### src/rtl/fifo_pkg.sv
// Shared types for the async FIFO read-side logic.
// The occupancy state type lives here so that checkers can reuse it.
package fifo_pkg;

  typedef enum logic [1:0] {
    OCC_EMPTY = 2'd0,
    OCC_ONE   = 2'd1,
    OCC_TWO   = 2'd2
  } occ_state_e;

  // True when the skid buffer can accept another word this cycle.
  function automatic logic occ_has_room(input occ_state_e st);
    return (st != OCC_TWO);
  endfunction

endpackage

### src/rtl/fifo_rd_skid.sv
// Two-entry skid buffer: occupancy FSM, head and skid registers, push/pop handling.
// The head register drives the stream data; the skid register holds the next word.
module fifo_rd_skid
  import fifo_pkg::*;
#(
  parameter int DSIZE = 8
) (
  input  logic             i_clk,
  input  logic             i_rst_n,
  input  logic             i_push,
  input  logic [DSIZE-1:0] i_data,
  input  logic             i_ready,
  output logic             o_valid,
  output logic [DSIZE-1:0] o_data,
  output occ_state_e       o_state
);

  occ_state_e       r_state;
  occ_state_e       w_state_nxt;
  logic             r_valid;
  logic [DSIZE-1:0] r_head;
  logic [DSIZE-1:0] r_skid;
  logic [DSIZE-1:0] w_head_nxt;
  logic [DSIZE-1:0] w_skid_nxt;
  logic             w_pop;

  assign w_pop = r_valid & i_ready;

  // Next-state and next-data selection for the occupancy machine.
  always_comb begin
    w_state_nxt = r_state;
    w_head_nxt  = r_head;
    w_skid_nxt  = r_skid;
    case (r_state)
      OCC_EMPTY: begin
        if (i_push) begin
          w_state_nxt = OCC_ONE;
          w_head_nxt  = i_data;
        end else begin
          w_state_nxt = OCC_EMPTY;
        end
      end
      OCC_ONE: begin
        if (i_push && w_pop) begin
          w_state_nxt = OCC_ONE;
          w_head_nxt  = i_data;
        end else if (i_push) begin
          w_state_nxt = OCC_TWO;
          w_skid_nxt  = i_data;
        end else if (w_pop) begin
          w_state_nxt = OCC_EMPTY;
        end else begin
          w_state_nxt = OCC_ONE;
        end
      end
      OCC_TWO: begin
        // No push can arrive here: the top gates the FIFO pop on occupancy.
        if (w_pop) begin
          w_state_nxt = OCC_ONE;
          w_head_nxt  = r_skid;
        end else begin
          w_state_nxt = OCC_TWO;
        end
      end
      default: begin
        w_state_nxt = OCC_EMPTY;
      end
    endcase
  end

  // State, valid and data registers; reset discards all buffered words.
  always_ff @(posedge i_clk or negedge i_rst_n) begin
    if (!i_rst_n) begin
      r_state <= OCC_EMPTY;
      r_valid <= 1'b0;
      r_head  <= '0;
      r_skid  <= '0;
    end else begin
      r_state <= w_state_nxt;
      r_valid <= (w_state_nxt != OCC_EMPTY);
      r_head  <= w_head_nxt;
      r_skid  <= w_skid_nxt;
    end
  end

  assign o_valid = r_valid;
  assign o_data  = r_head;
  assign o_state = r_state;

endmodule

### src/rtl/fifo_rd_stream.sv
// Read-side drain stage: pops the async FIFO into a valid/ready stream via a skid buffer.
// Optional handshake counter enabled by defining FIFO_RD_STREAM_CNT_EN.
module fifo_rd_stream
  import fifo_pkg::*;
#(
  parameter int DSIZE = 8,
  parameter int CSIZE = 16
) (
  input  logic             rclk,
  input  logic             rrst_n,
  input  logic             rempty,
  input  logic [DSIZE-1:0] rdata,
  output logic             rinc,
  output logic [DSIZE-1:0] m_data,
  output logic             m_valid,
`ifdef FIFO_RD_STREAM_CNT_EN
  input  logic             m_ready,
  output logic [CSIZE-1:0] m_cnt
`else
  input  logic             m_ready
`endif
);

  logic       r_live;
  logic       w_rinc;
  occ_state_e w_state;

  // Holds off the first FIFO pop until one edge after reset release.
  always_ff @(posedge rclk or negedge rrst_n) begin
    if (!rrst_n) begin
      r_live <= 1'b0;
    end else begin
      r_live <= 1'b1;
    end
  end

  // Pop depends only on registered state and rempty, never on m_ready.
  assign w_rinc = r_live & ~rempty & occ_has_room(w_state);
  assign rinc   = w_rinc;

  fifo_rd_skid #(
    .DSIZE (DSIZE)
  ) u_skid (
    .i_clk   (rclk),
    .i_rst_n (rrst_n),
    .i_push  (w_rinc),
    .i_data  (rdata),
    .i_ready (m_ready),
    .o_valid (m_valid),
    .o_data  (m_data),
    .o_state (w_state)
  );

`ifdef FIFO_RD_STREAM_CNT_EN
  logic             w_pop;
  logic [CSIZE-1:0] r_cnt;

  assign w_pop = m_valid & m_ready;

  // Completed-handshake counter, wraps naturally at 2^CSIZE.
  always_ff @(posedge rclk or negedge rrst_n) begin
    if (!rrst_n) begin
      r_cnt <= '0;
    end else if (w_pop) begin
      r_cnt <= r_cnt + {{(CSIZE-1){1'b0}}, 1'b1};
    end else begin
      r_cnt <= r_cnt;
    end
  end

  assign m_cnt = r_cnt;
`else
  logic w_unused_csize;
  assign w_unused_csize = (CSIZE > 0);
`endif

endmodule

### config.mk
export PLATFORM = ihp-sg13g2
export DESIGN_NAME = fifo_rd_stream
export DESIGN_NICKNAME = d
export VERILOG_FILES = /design/src/rtl/fifo_pkg.sv /design/src/rtl/fifo_rd_skid.sv /design/src/rtl/fifo_rd_stream.sv
export SDC_FILE = /design/constraint.sdc
export NUM_CORES = 1
export LEC_CHECK = 0
export ABC_AREA = 1
export BUFFER_PORTS_ARGS = -buffer_cell sg13g2_buf_4
export CAP_MARGIN = 15
export CELL_PAD_IN_SITES_DETAIL_PLACEMENT = 0
export CELL_PAD_IN_SITES_GLOBAL_PLACEMENT = 2
export CORE_MARGIN = 18
export CORE_UTILIZATION = 36
export DETAILED_ROUTE_END_ITERATION = 12
export PLACE_DENSITY = 0.88
export SLEW_MARGIN = 40
export SYNTH_ARGS = -nofsm -noshare
export SYNTH_HDL_FRONTEND = slang
export SYNTH_SLANG_ARGS = --single-unit
### constraint.sdc
create_clock -name rclk -period 1.6 [get_ports rclk]
set_input_delay 0.16 -clock rclk [delete_from_list [all_inputs] [get_ports rclk]]
set_output_delay 0.16 -clock rclk [all_outputs]
set_load 0.005 [all_outputs]
# == Word level (Yosys, flattened, before mapping) ==
# Cells that the tools add are included.
# classes
muxes,10
multipliers,0
div,0
addsub,0
n_lt_le_gt_ge,0
n_shift,0
n_bitwise,5
reduce_logical,6
n_eq_ne,6
# ops
operator,count
$mux 8,3
$pmux 8 s3,1
$mux 2,3
$ne 2x1->1 const B,3
$pmux 2 s3,1
$reduce_and 4->1,1
$and 1x1->1,3
$reduce_and 3->1,1
$reduce_bool 3->1,1
$eq 2x1->1 const B,1
$eq 2x2->1 const B,1
$logic_not 2->1,1
$mux 1,2
$ne 2x2->1 const B,1
$not 1->1,2
$reduce_bool 2->1,1
$logic_and 1x1->1,1
# totals
output_inout_bits,10
n_memories,0
latch_bits,0
ram_bits,0
rom_bits,0
word_cells,32
register_bits,20
input_bits,12

# == Depth between registers and ports, before layout ==
# Gate-level depths: netlist of run 1.
# depth
ltp_word,7
depth_mapped,7
depth_no_buf,6

# == Hierarchy ==
# Synthesis of run 1 repeated with hierarchy kept, for this count alone.
# unflattened
hier_cells,125
hier_area_um2,1798.1
# by_module_without_submodules
mod,cells_each,seq_area_each_um2,instances,area_each_um2
fifo_rd_skid,118,930.8,1,1692.8
fifo_rd_stream,7,49.0,1,105.2

# == Worst setup path after synthesis of run 1 ==
# Ideal clock, no wire load.
# synth_path
path_kind,reg2reg
startpoint,"reg u_skid.r_state[1], in the netlist u_skid.o_state[1]"
endpoint,"reg u_skid.r_head[0], in the netlist u_skid.o_data[0]"
required_time_ns,1.482
synth_period_minus_slack_ns,0.795
stages_incl_launch_ff,7
slack_ns,0.805
n_path_buf,1
t_arrival_ns,0.677
setup_ns,0.118
cell_sequence,dfrbpq_1 > nand2_2 > nand2b_1 > buf_8 > nand2_2 > nand2_1 > nand2_1
# synth_between
elab_chain_cells,5
word_cells_on_any_way,12
classes_between,eq/ne: 6; mux: 1; bitwise: 1; reduce/logical: 4
# synth_lines
item,line,source
start: declaration,fifo_rd_skid.sv:18,occ_state_e r_state;
start signal: assignment,fifo_rd_skid.sv:79,r_state <= w_state_nxt;
$ne 2x2->1,fifo_pkg.sv:13,return (st != OCC_TWO);
$and 1x1->1,fifo_rd_stream.sv:38,assign w_rinc = r_live & ~rempty & occ_has_room(w_state);
$logic_and 1x1->1,fifo_rd_skid.sv:44,if (i_push && w_pop) begin
$ne 2x1->1 (no source line),n/a,
$reduce_and 4->1 (no source line),n/a,
end signal: assignment,fifo_rd_skid.sv:81,r_head <= w_head_nxt;
end: declaration,fifo_rd_skid.sv:21,logic [DSIZE-1:0] r_head;
# Parallel ways exist; a longest one is shown, timed or not.
# A chain may end at the register's enable or synchronous reset.

# == Worst setup path after layout of run 1 ==
# layout_path
startpoint,"reg u_skid.r_valid, in the netlist u_skid.o_valid"
endpoint,reg u_skid.r_skid[3]
# layout_between
elab_chain_cells,4
# layout_lines
item,line,source
start: declaration,fifo_rd_skid.sv:20,logic r_valid;
start signal: assignment,fifo_rd_skid.sv:80,r_valid <= (w_state_nxt != OCC_EMPTY);
$and 1x1->1,fifo_rd_skid.sv:27,assign w_pop = r_valid & i_ready;
$logic_and 1x1->1,fifo_rd_skid.sv:44,
$not 1->1 (no source line),n/a,
$reduce_and 3->1 (no source line),n/a,
end signal: assignment,fifo_rd_skid.sv:82,r_skid <= w_skid_nxt;
end: declaration,fifo_rd_skid.sv:22,logic [DSIZE-1:0] r_skid;
# No other way between the ends.

==> results of run 1 <==
-- state kept, by name, summed over array words and instances, names as in the netlist --
signal	flops
u_skid.o_data	8
u_skid.o_state	2
u_skid.o_valid	1
u_skid.r_skid	8
r_live	1
-- area by class of cell --
type                            count  area share [%]
Timing Repair Buffer               30            17.8
Multi-Input combinational cell     71            28.6
Tie cell                            1           0.350
Clock buffer                        5            2.19
Sequential cell                    20            47.2
Inverter                           14            3.76
-- per-layer routing --
layer | track usage [%] | share of wire, % | vias up
Metal1 | - | - | 420
Metal2 | 9.71 | 52 | 314
Metal3 | 6.21 | 48 | 2
Metal4 | 0 | 0.075 | 0
Metal5 | 0 | 0 | -
-- critical path, delay by kind of cell, from the launching register on --
kind                   cells  cell delay [ps]
and+or+nand+nor            4              310
AOI/OAI and AO/OA          1               40
DFF                        1              190
buffers and inverters      3              330
-- worst max path at each step --
stage          slack [ps]              start                to
5_1_grt               470     u_skid.o_valid  u_skid.r_skid[3]
4_1_cts               610     u_skid.o_valid  u_skid.r_skid[3]
6_report              610     u_skid.o_valid  u_skid.r_skid[3]
3_5_place_dp          580            m_ready  u_skid.r_skid[3]
2_1_floorplan         810  u_skid.o_state[1]  u_skid.o_data[0]
3_3_place_gp          610            m_ready  u_skid.r_skid[3]
-- cell usage in the layout, fill, tap and decap left out, drive strengths merged --
cell,netlist,layout
buf,3,35
nand2,31,31
dfrbpq,20,20
inv,14,14
nor2,11,11
a21oi,9,9
nand3,8,8
o21ai,8,8
nor3,2,2
nand2b,1,1
and2,1,1
tiehi,1,1
-- cell usage after synthesis (all sizes together) --
cell type | count | area, sq um
dfrbpq | 20 | 980
nand2 | 31 | 240
nand2b | 1 | 9.07
nor2 | 11 | 83.5
o21ai | 8 | 72.6
nand3 | 8 | 72.6
a21oi | 9 | 81.6
inv | 14 | 78.0
and2 | 1 | 9.07
nor3 | 2 | 25.4
buf | 3 | 47.2
tiehi | 1 | 7.26
-- power by group through the flow --
stage	registers [W]	clock network [W]	logic [W]
2_1_floorplan	0.00104	0	0.000240
3_3_place_gp	0.00104	0	0.000447
3_5_place_dp	0.00105	0	0.000449
4_1_cts	0.00104	0.000161	0.000451
5_1_grt	0.00106	0.000184	0.000502
6_report	0.00104	0.000156	0.000439
-- through the flow --
stage | hold WS (ps) | instance area [sq um] | worst slack (ps) | util [%]
2_1_floorplan | 257 | 1710 | 805 | -
3_3_place_gp | 287 | 2030 | 610 | 46.3
3_5_place_dp | 290 | 2030 | 582 | 46.3
4_1_cts | 142 | 2070 | 608 | 47.3
5_1_grt | 124 | 2070 | 468 | 47.3
6_report | 153 | 2070 | 614 | 47.3
-- logic make-up after synthesis --
logic type             count (synthesis)
AOI/OAI and AO/OA                     17
buffers and inverters                 17
DFF                                   20
other                                  1
and+or+nand+nor                       54
==> qor.yml, run 1 <==
setup_path:
  crit_chain: "nand2_1 > nand2_1 > inv_1 > nand2_2 > buf_1 > buf_1 > nor2_1 > a21oi_1"
  critPathCaptureType: "register"
  reg2reg_from: "u_skid.o_valid"
  slowest_delay_ps: 190
  r2r_end: "u_skid.r_skid[3]"
  crit_required_ps: 1670
  cp_max_fo: 7
  worstSetupPathType: "reg -> reg"
  reg2reg_depth: 8
  crit_arrival_ps: 1060
  r2r_setup_slack_ps: 610
  crit_path_top_delay_cell: "dfrbpq_1"
  crit_path_start_kind: "register"
sta:
  drv_fanout: 0
  slew_viol_final: 0
  fin_crit_ps: 986
  slew-limit-headroom_pct: 91.0
  min_period_over_period_pct: 61.7
  worst_pin_slew_ps: 226
  final_hold_viol_count: 0
  rsz0062_at_grt: "false"
  fin_tns_setup_ps: 0
  setup_viol: 0
  clock_skew_ps: 4.02
  max_clock_freq_mhz: 1010
clock_network:
  clk_path_buf_depth: 2
  root_buffer: "buf_2"
  ctsHoldBuffers: 0
  cts_resized: 0
  htree_levels: 2
  path_clk_slew_ps: 50
  clock_sinks: 20
  clk_latency_ps: 190
  cts_tree: "done"
  cts_buffers: 5
  cts_setup_buffers: 0
detailed_routing:
  wl_metal3_microns: 1270
  drt_iter0_drc: 22
  vias_per_cell: 5.22
  num_vias: 736
  firstDrtPassIters: 3
  dr_wl_metal4_microns: 2
  drc: 0
  final_antenna_net_count: 0
  wl_per_cell_microns: 18.8
  wirelength_microns: 2660
  metal2_length_microns: 1380
finish:
  multiInputGateArea_sq_um: 593
  drive_gt1_share_pct: 23.4
  n_antenna_cell: 0
  fin_cells: 141
  fin_nets: 155
  num-fill-cells: 274
  areaGrowthSynthToFinish_pct: 21.6
  register_area_sq_um: 980
power:
  combPwrFrac_pct: 26.8
  power.internal_w: 0.00127
  leakagePower_nw: 153
  pwr-share-seq_pct: 63.6
  vdd_drop_max_mv: 6.43
  power_w: 0.00164
  p_clk_share_pct: 9.6
  power_density_nw_per_um2: 789
  p_switching_w: 0.000367
  switching_share_pct: 22.4
logic_synthesis:
  netlist_area_sq_um: 1710
  synth.distinct_cells: 18
  synth_comb_area_leader: "simple AND/OR/NAND/NOR gates"
  ys_ff_latch: 20
  syn_nets: 121
  yosys-mux-area-fraction_pct: 0
  avgSynthCellArea_sq_um: 15.6
  ys_seq_area_share_pct: 57.4
  synth_compound_area_share_pct: 9.04
  syn_inst: 109
  synth_xor_area_share_pct: 0
  yosysWarnings: 1
  synthSimpleGateAreaFrac_pct: 25.7
global_route:
  antenna_found_initial: 0
  grt.total_usage_pct: 3.87
  grt_pass1_vias: 760
  grt_max_degree: 9
  grt-ovfl-total: 0
  grt_pass1_wl_microns: 4360
floorplan:
  num_tap_cells: 0
  start_util_pct: 38.9
  num_rows: 17
  ioPinCount: 22
  die_h_microns: 105
  dieArea_sq_um: 11000
  die_w_microns: 105
  core-area_sq_um: 4380
min_path:
  min_to: "u_skid.r_skid[0]"
  hold_path.class: "in -> reg"
  whs_path_depth: 3
  min-delay-start: "rdata[0]"
place:
  dp_hpwl_microns: 2190
  port_buffers: 21
  gp_congestion: 0.455
  dpl.cell_count: 136
job:
  maxCapViolCount: 0
status:
  status: "finished, final reports clean"
No activity file was read; power rests on OpenSTA's default activity.
==> run 2, diff against run 1 <==
--- a/config.mk
+++ b/config.mk
@@ -11,9 +11,9 @@
 export CELL_PAD_IN_SITES_DETAIL_PLACEMENT = 0
 export CELL_PAD_IN_SITES_GLOBAL_PLACEMENT = 2
 export CORE_MARGIN = 18
-export CORE_UTILIZATION = 36
+export CORE_UTILIZATION = 34
 export DETAILED_ROUTE_END_ITERATION = 12
-export PLACE_DENSITY = 0.88
+export PLACE_DENSITY = 0.84
 export SLEW_MARGIN = 40
 export SYNTH_ARGS = -nofsm -noshare
 export SYNTH_HDL_FRONTEND = slang
==> constraint.sdc (replaced) <==
create_clock -name rclk -period 1 [get_ports rclk]
set_input_delay 0.1 -clock rclk [delete_from_list [all_inputs] [get_ports rclk]]
set_output_delay 0.1 -clock rclk [all_outputs]
set_load 0.005 [all_outputs]
==> run 2 against run 1 <==
Sequential power is 61% higher. Sequential share of layout area is 0.77 points lower. First-iteration DRC count is 27% lower. Non-clock buffer count is 1 higher. Sequential cell count stayed put. Clock-buffer cell count stayed put. Setup slack worse by 480 ps. Register-to-register slack worse by 480 ps. Worst hold slack worse by 66 ps. Critical path type unchanged. Highest routed layer unchanged.
==> qor.yml, run 2 (synthesis results as in run 1) <==
setup_path:
  crit_arrival_ps: 940  # -120 ps
  crit_required_ps: 1070  # -600 ps
  crit_family: "simple AND/OR/NAND/NOR gates"
  crit_path_start_kind: "register"
  crit_path_top_delay_cell: "dfrbpq_1"
  slowest_delay_ps: 220  # +30 ps
  reg2reg_depth: 6  # -2
  r2r_setup_slack_ps: 130  # -480 ps
  crit_chain: "nand2_2 > nand2b_1 > nand2_2 > buf_1 > nand2_1 > nand2_1"
  critPathCaptureType: "register"
  cp_max_fo: 7  # unchanged
  path_depth: 6  # -2
  path_buf_inv: 1  # -2
  worstSetupPathType: "reg -> reg"
power:
  pwr-share-seq_pct: 60.8  # -2.8 points
  power_density_nw_per_um2: 1300  # +65%
  switching_share_pct: 22.6  # +0.20 points
  power_w: 0.00274  # +68%
  leakagePower_nw: 174  # +14%
  power.internal_w: 0.00212  # +67%
  p_switching_w: 0.000621  # +69%
  vdd_drop_max_mv: 32.4  # +400%
  combPwrFrac_pct: 26.1  # -0.7 points
  p_clk_share_pct: 13.1  # +3.5 points
sta:
  final_hold_viol_count: 0  # unchanged
  hold_ws_ps: 87.3  # -65.9 ps
  rsz0062_at_grt: "false"
  max_clock_freq_mhz: 1150  # +13%
  worst_pin_slew_ps: 230  # +3.84 ps
  drv_fanout: 0  # unchanged
  setup_viol: 0  # unchanged
  fin_crit_ps: 870  # -116 ps
  min_period_over_period_pct: 87.0  # +25 points
  fin_tns_setup_ps: 0  # unchanged
  slew_viol_final: 0  # unchanged
  clock_skew_ps: 4.83  # +0.804 ps
  slew-limit-headroom_pct: 90.8  # -0.15 points
finish:
  n_antenna_cell: 0  # unchanged
  register_area_sq_um: 980  # unchanged
  fin_nets: 156  # +0.65%
  layout_common_cells: "nand2_1, buf_4, dfrbpq_1"
  drive_gt1_share_pct: 23.2  # -0.16 points
  num-fill-cells: 324  # +18%
  layout_commonest_cell: "nand2_1"
  multiInputGateArea_sq_um: 593  # unchanged
  areaGrowthSynthToFinish_pct: 23.6
detailed_routing:
  final_antenna_net_count: 0  # unchanged
  firstDrtPassIters: 4  # +1
  vias_per_cell: 5.45  # +4.4%
  drc: 0  # unchanged
  wirelength_microns: 2850  # +7.3%
  wl_per_cell_microns: 20.1  # +6.6%
  num_vias: 774  # +5.2%
  drt_iter0_drc: 16  # -27%
clock_network:
  root_buffer: "buf_4"
  clk_path_buf_depth: 2  # unchanged
  cts_tree: "done"
  clk_latency_ps: 190  # about the same
  cts_buffers: 5  # unchanged
  ctsHoldBuffers: 0  # unchanged
  clock_sinks: 20  # unchanged
  cts_setup_buffers: 0  # unchanged
  cts_resized: 0  # unchanged
  path_clk_slew_ps: 40  # about the same
  htree_levels: 2  # unchanged
floorplan:
  dieArea_sq_um: 11400  # +3.8%
  start_util_pct: 35.5  # -3.4 points
  num_rows: 18  # +1
  core-area_sq_um: 4800  # +9.6%
  num_tap_cells: 0  # unchanged
  ioPinCount: 22  # unchanged
  die_h_microns: 107  # +1.9%
  die_w_microns: 107  # +1.9%
job:
  maxCapViolCount: 0  # unchanged
status:
  status: "finished, final reports clean"
min_path:
  whs_path_depth: 3  # unchanged
  hold_path.class: "in -> reg"
place:
  gp_congestion: 0.471  # +3.5%
  port_buffers: 21  # unchanged
  dp_hpwl_microns: 2210  # +1.1%
global_route:
  grt_pass1_vias: 847  # +11%
  antenna_found_initial: 0  # unchanged
  grt_max_degree: 9  # unchanged
  grt.total_usage_pct: 4.03  # +0.16 points
  grt_pass1_wl_microns: 4770  # +9.2%
  grt-ovfl-total: 0  # unchanged
## run 2: cell count changes in the layout (fill, tap and decap cells not counted)
| cell | change |
|---|---|
| buf_1 | +1 |
| buf_2 | -5 |
| buf_4 | +5 |
## run 2: stage by stage
step	utilization [%]	instance area (sq um)	cells	worst slack [ps]
global placement	42.4	2040	137	160
detailed placement	42.4	2040	137	146
CTS	43.9	2110	142	133
finish	43.9	2110	142	130
global route	43.9	2110	142	30.6
floorplan	-	1710	109	205
## run 2: tightest hold or removal path, cell delays in order
cell,delay [ps]
buf_4,60
nor2_1,60
a21oi_1,30
## run 2: layout make-up
type / count / share of cell area (%)
Clock buffer: 5 / 3.44
Inverter: 14 / 3.70
Multi-Input combinational cell: 71 / 28.1
Sequential cell: 20 / 46.5
Tie cell: 1 / 0.344
Timing Repair Buffer: 31 / 17.9
## run 2: power by group through the flow
stage | clock [W] | combinational [W] | sequential [W]
after floorplan | 0 | 0.000384 | 0.00167
after global routing | 0.000404 | 0.000817 | 0.00170
after detailed placement | 0 | 0.000723 | 0.00168
after global placement | 0 | 0.000725 | 0.00167
after CTS | 0.000372 | 0.000727 | 0.00167
final | 0.000359 | 0.000715 | 0.00167
## run 2: path summary, 6_finish.rpt
path	from	end
min in group asynchronous	rrst_n	r_live
max	u_skid.o_state[1]	u_skid.o_data[1]
min	rdata[2]	u_skid.r_skid[2]
max reg2reg	u_skid.o_state[1]	u_skid.o_data[1]
max in group asynchronous	rrst_n	u_skid.r_skid[5]
min reg2reg	u_skid.r_skid[2]	u_skid.r_skid[2]
## run 2: per-layer routing
metal	wire length (microns)	track usage (%)
Metal5	0	0
Metal4	30	0
Metal3	1330	6.31
Metal2	1490	10.3
==> run 3, diff against run 2 <==
--- a/config.mk
+++ b/config.mk
@@ -7,13 +7,14 @@
 export LEC_CHECK = 0
 export ABC_AREA = 1
 export BUFFER_PORTS_ARGS = -buffer_cell sg13g2_buf_4
-export CAP_MARGIN = 15
+export CAP_MARGIN = 0
 export CELL_PAD_IN_SITES_DETAIL_PLACEMENT = 0
 export CELL_PAD_IN_SITES_GLOBAL_PLACEMENT = 2
 export CORE_MARGIN = 18
-export CORE_UTILIZATION = 34
+export CORE_UTILIZATION = 31
 export DETAILED_ROUTE_END_ITERATION = 12
-export PLACE_DENSITY = 0.84
+export GPL_ROUTABILITY_DRIVEN = 0
+export PLACE_DENSITY = 0.81
 export SLEW_MARGIN = 40
 export SYNTH_ARGS = -nofsm -noshare
 export SYNTH_HDL_FRONTEND = slang
==> constraint.sdc (replaced) <==
create_clock -name rclk -period 0.8 [get_ports rclk]
set_input_delay 0.08 -clock rclk [delete_from_list [all_inputs] [get_ports rclk]]
set_output_delay 0.08 -clock rclk [all_outputs]
set_load 0.005 [all_outputs]
==> run 3 against run 2 <==
The flow now finishes with violations (setup timing). Sequential cell count is the same. Clock-buffer cell count did not move. Routed wire length increased by 6.5%. Sequential share of layout area fell by 4.3 points. Sequential power is 26% higher.
==> qor.yml, run 3 (synthesis results as in run 1) <==
status:
  status: "complete, but fails checks"
  violations: "setup timing"
sta:
  fin_tns_setup_ps: -64.2  # -64.2 ps
  rsz0062_at_grt: "true"
  fin_ws_ps: -25.0  # -155 ps
  hold_ws_ps: 55.4  # -31.9 ps
  final_hold_viol_count: 0  # unchanged
  max_clock_freq_mhz: 1210
  slew-limit-headroom_pct: 94.2  # +3.3 points
  drv_fanout: 0  # unchanged
  min_period_over_period_pct: 103
  setup_viol: 9  # +9
  slew_viol_final: 0  # unchanged
  worst_pin_slew_ps: 146  # -83.9 ps
  fin_crit_ps: 825
  clock_skew_ps: 4.92  # +0.0909 ps
clock_network:
  cts_tree: "done"
  cts_buffers: 5  # unchanged
  htree_levels: 2  # unchanged
  path_clk_slew_ps: 40  # about the same
  root_buffer: "buf_4"
  clock_sinks: 20  # unchanged
  clk_path_buf_depth: 2  # unchanged
  clk_latency_ps: 190  # about the same
global_route:
  grt.total_usage_pct: 3.88  # -0.14 points
  grt_pass1_wl_microns: 5040  # +5.7%
  antenna_found_initial: 0  # unchanged
  grt_pass1_vias: 828  # -2.2%
  grt-ovfl-total: 0  # unchanged
  grt_max_degree: 9  # unchanged
min_path:
  whs_path_depth: 3  # unchanged
  min_to: "u_skid.r_skid[4]"
  hold_path.class: "in -> reg"
  min-delay-start: "rdata[4]"
floorplan:
  num_tap_cells: 0  # unchanged
  num_rows: 19  # +1
  start_util_pct: 32.1  # -3.4 points
  ioPinCount: 22  # unchanged
  core-area_sq_um: 5310  # +11%
  die_h_microns: 110  # +3.1%
  dieArea_sq_um: 12100  # +6.4%
  die_w_microns: 110  # +3.1%
detailed_routing:
  wirelength_microns: 3040  # +6.5%
  firstDrtPassIters: 4  # unchanged
  num_vias: 778  # +0.52%
  drt_iter0_drc: 47  # +31
  final_antenna_net_count: 0  # unchanged
  drc: 0  # unchanged
  vias_per_cell: 5.29  # -2.9%
  wl_per_cell_microns: 20.7  # +2.8%
job:
  maxCapViolCount: 0  # unchanged
setup_path:
  crit_arrival_ps: 750  # -190 ps
  worstSetupPathType: "reg -> out"
  crit_required_ps: 720  # -350 ps
  critPathCaptureType: "output port"
  reg2reg_from: "r_live"
  crit_path_start_kind: "register"
  r2r_end: "u_skid.r_skid[1]"
  cp_max_fo: 4  # -3
  r2r_setup_slack_ps: -10  # -140 ps
  reg2reg_depth: 6  # unchanged
finish:
  num-fill-cells: 338  # +4.3%
  layout_common_cells: "buf_4, nand2_1, dfrbpq_1"
  drive_gt1_share_pct: 40.8  # +18 points
  n_antenna_cell: 0  # unchanged
  final_core_util_pct: 43.9  # about the same
  layout_commonest_cell: "buf_4"
  areaGrowthSynthToFinish_pct: 36.7
  fin_nets: 161  # +3.2%
place:
  pre_cts_slack_ps: 1.80  # -145 ps
  port_buffers: 21  # unchanged
  dp_hpwl_microns: 2330  # +5.5%
power:
  power_w: 0.00368  # +34%
  power_density_nw_per_um2: 1580  # +21%
  vdd_drop_max_mv: 19.7  # -39%
  leakagePower_nw: 200  # +15%
run 3: cell types whose count changed in the layout (fill, tap and decap cells not counted), sizes merged:
cell	delta
buf	+5
run 3: final cells by class:
class	instances	area, sq um	area share (%)
clock buffer	5	72.6	3.11
inverter	14	79.8	3.42
multi-input combinational	71	637	27.3
sequential	20	983	42.2
tie	1	7.26	0.311
timing repair buffer	36	552	23.7
run 3: routing by layer:
metal / wire [microns] / up-vias / GRT usage, %
Metal1: - / 436 / -
Metal2: 1700 / 336 / 10.7
Metal3: 1330 / 6 / 5.54
Metal4: 15 / 0 / 0
Metal5: 0 / - / 0
run 3: timing repair:
item / 4_1_cts / 5_1_grt
setup endpoints to repair: 7 / 20
cloned: 0 / 0
gates resized for setup: 4 / 19
pin swaps: 2 / 7
endpoints found under the hold margin: 0 / 0
hold buffers: 0 / 0
setup buffers: 1 / 1
run 3: where the power goes:
group / total, W / internal (W) / switching (W)
Clock: 0.000446 / 0.000230 / 0.000216
Combinational: 0.00113 / 0.000637 / 0.000497
Sequential: 0.00210 / 0.00198 / 0.000123
Total: 0.00368 / 0.00284 / 0.000836
run 3: worst max path at each step:
stage                            from          endpoint  cells after the start
finish              u_skid.o_state[0]              rinc                      5
global route                   r_live  u_skid.r_skid[1]                      6
CTS                 u_skid.o_state[0]              rinc                      5
detailed placement     u_skid.o_valid  u_skid.r_skid[7]                      7
global placement    u_skid.o_state[0]  u_skid.o_data[1]                      8
floorplan           u_skid.o_state[1]  u_skid.o_data[0]                      6
run 3: critical path, stage by stage (launching register included):
cell and delay [ps]:
dfrbpq_2 200, inv_2 30, nand2_2 80, buf_8 100, and2_1 80, buf_4 70
run 3: metrics by stage:
stage | cells | instance area, sq um
detailed placement | 140 | 2100
CTS | 146 | 2220
finish | 147 | 2330
floorplan | 109 | 1710
global route | 147 | 2330
global placement | 140 | 2100
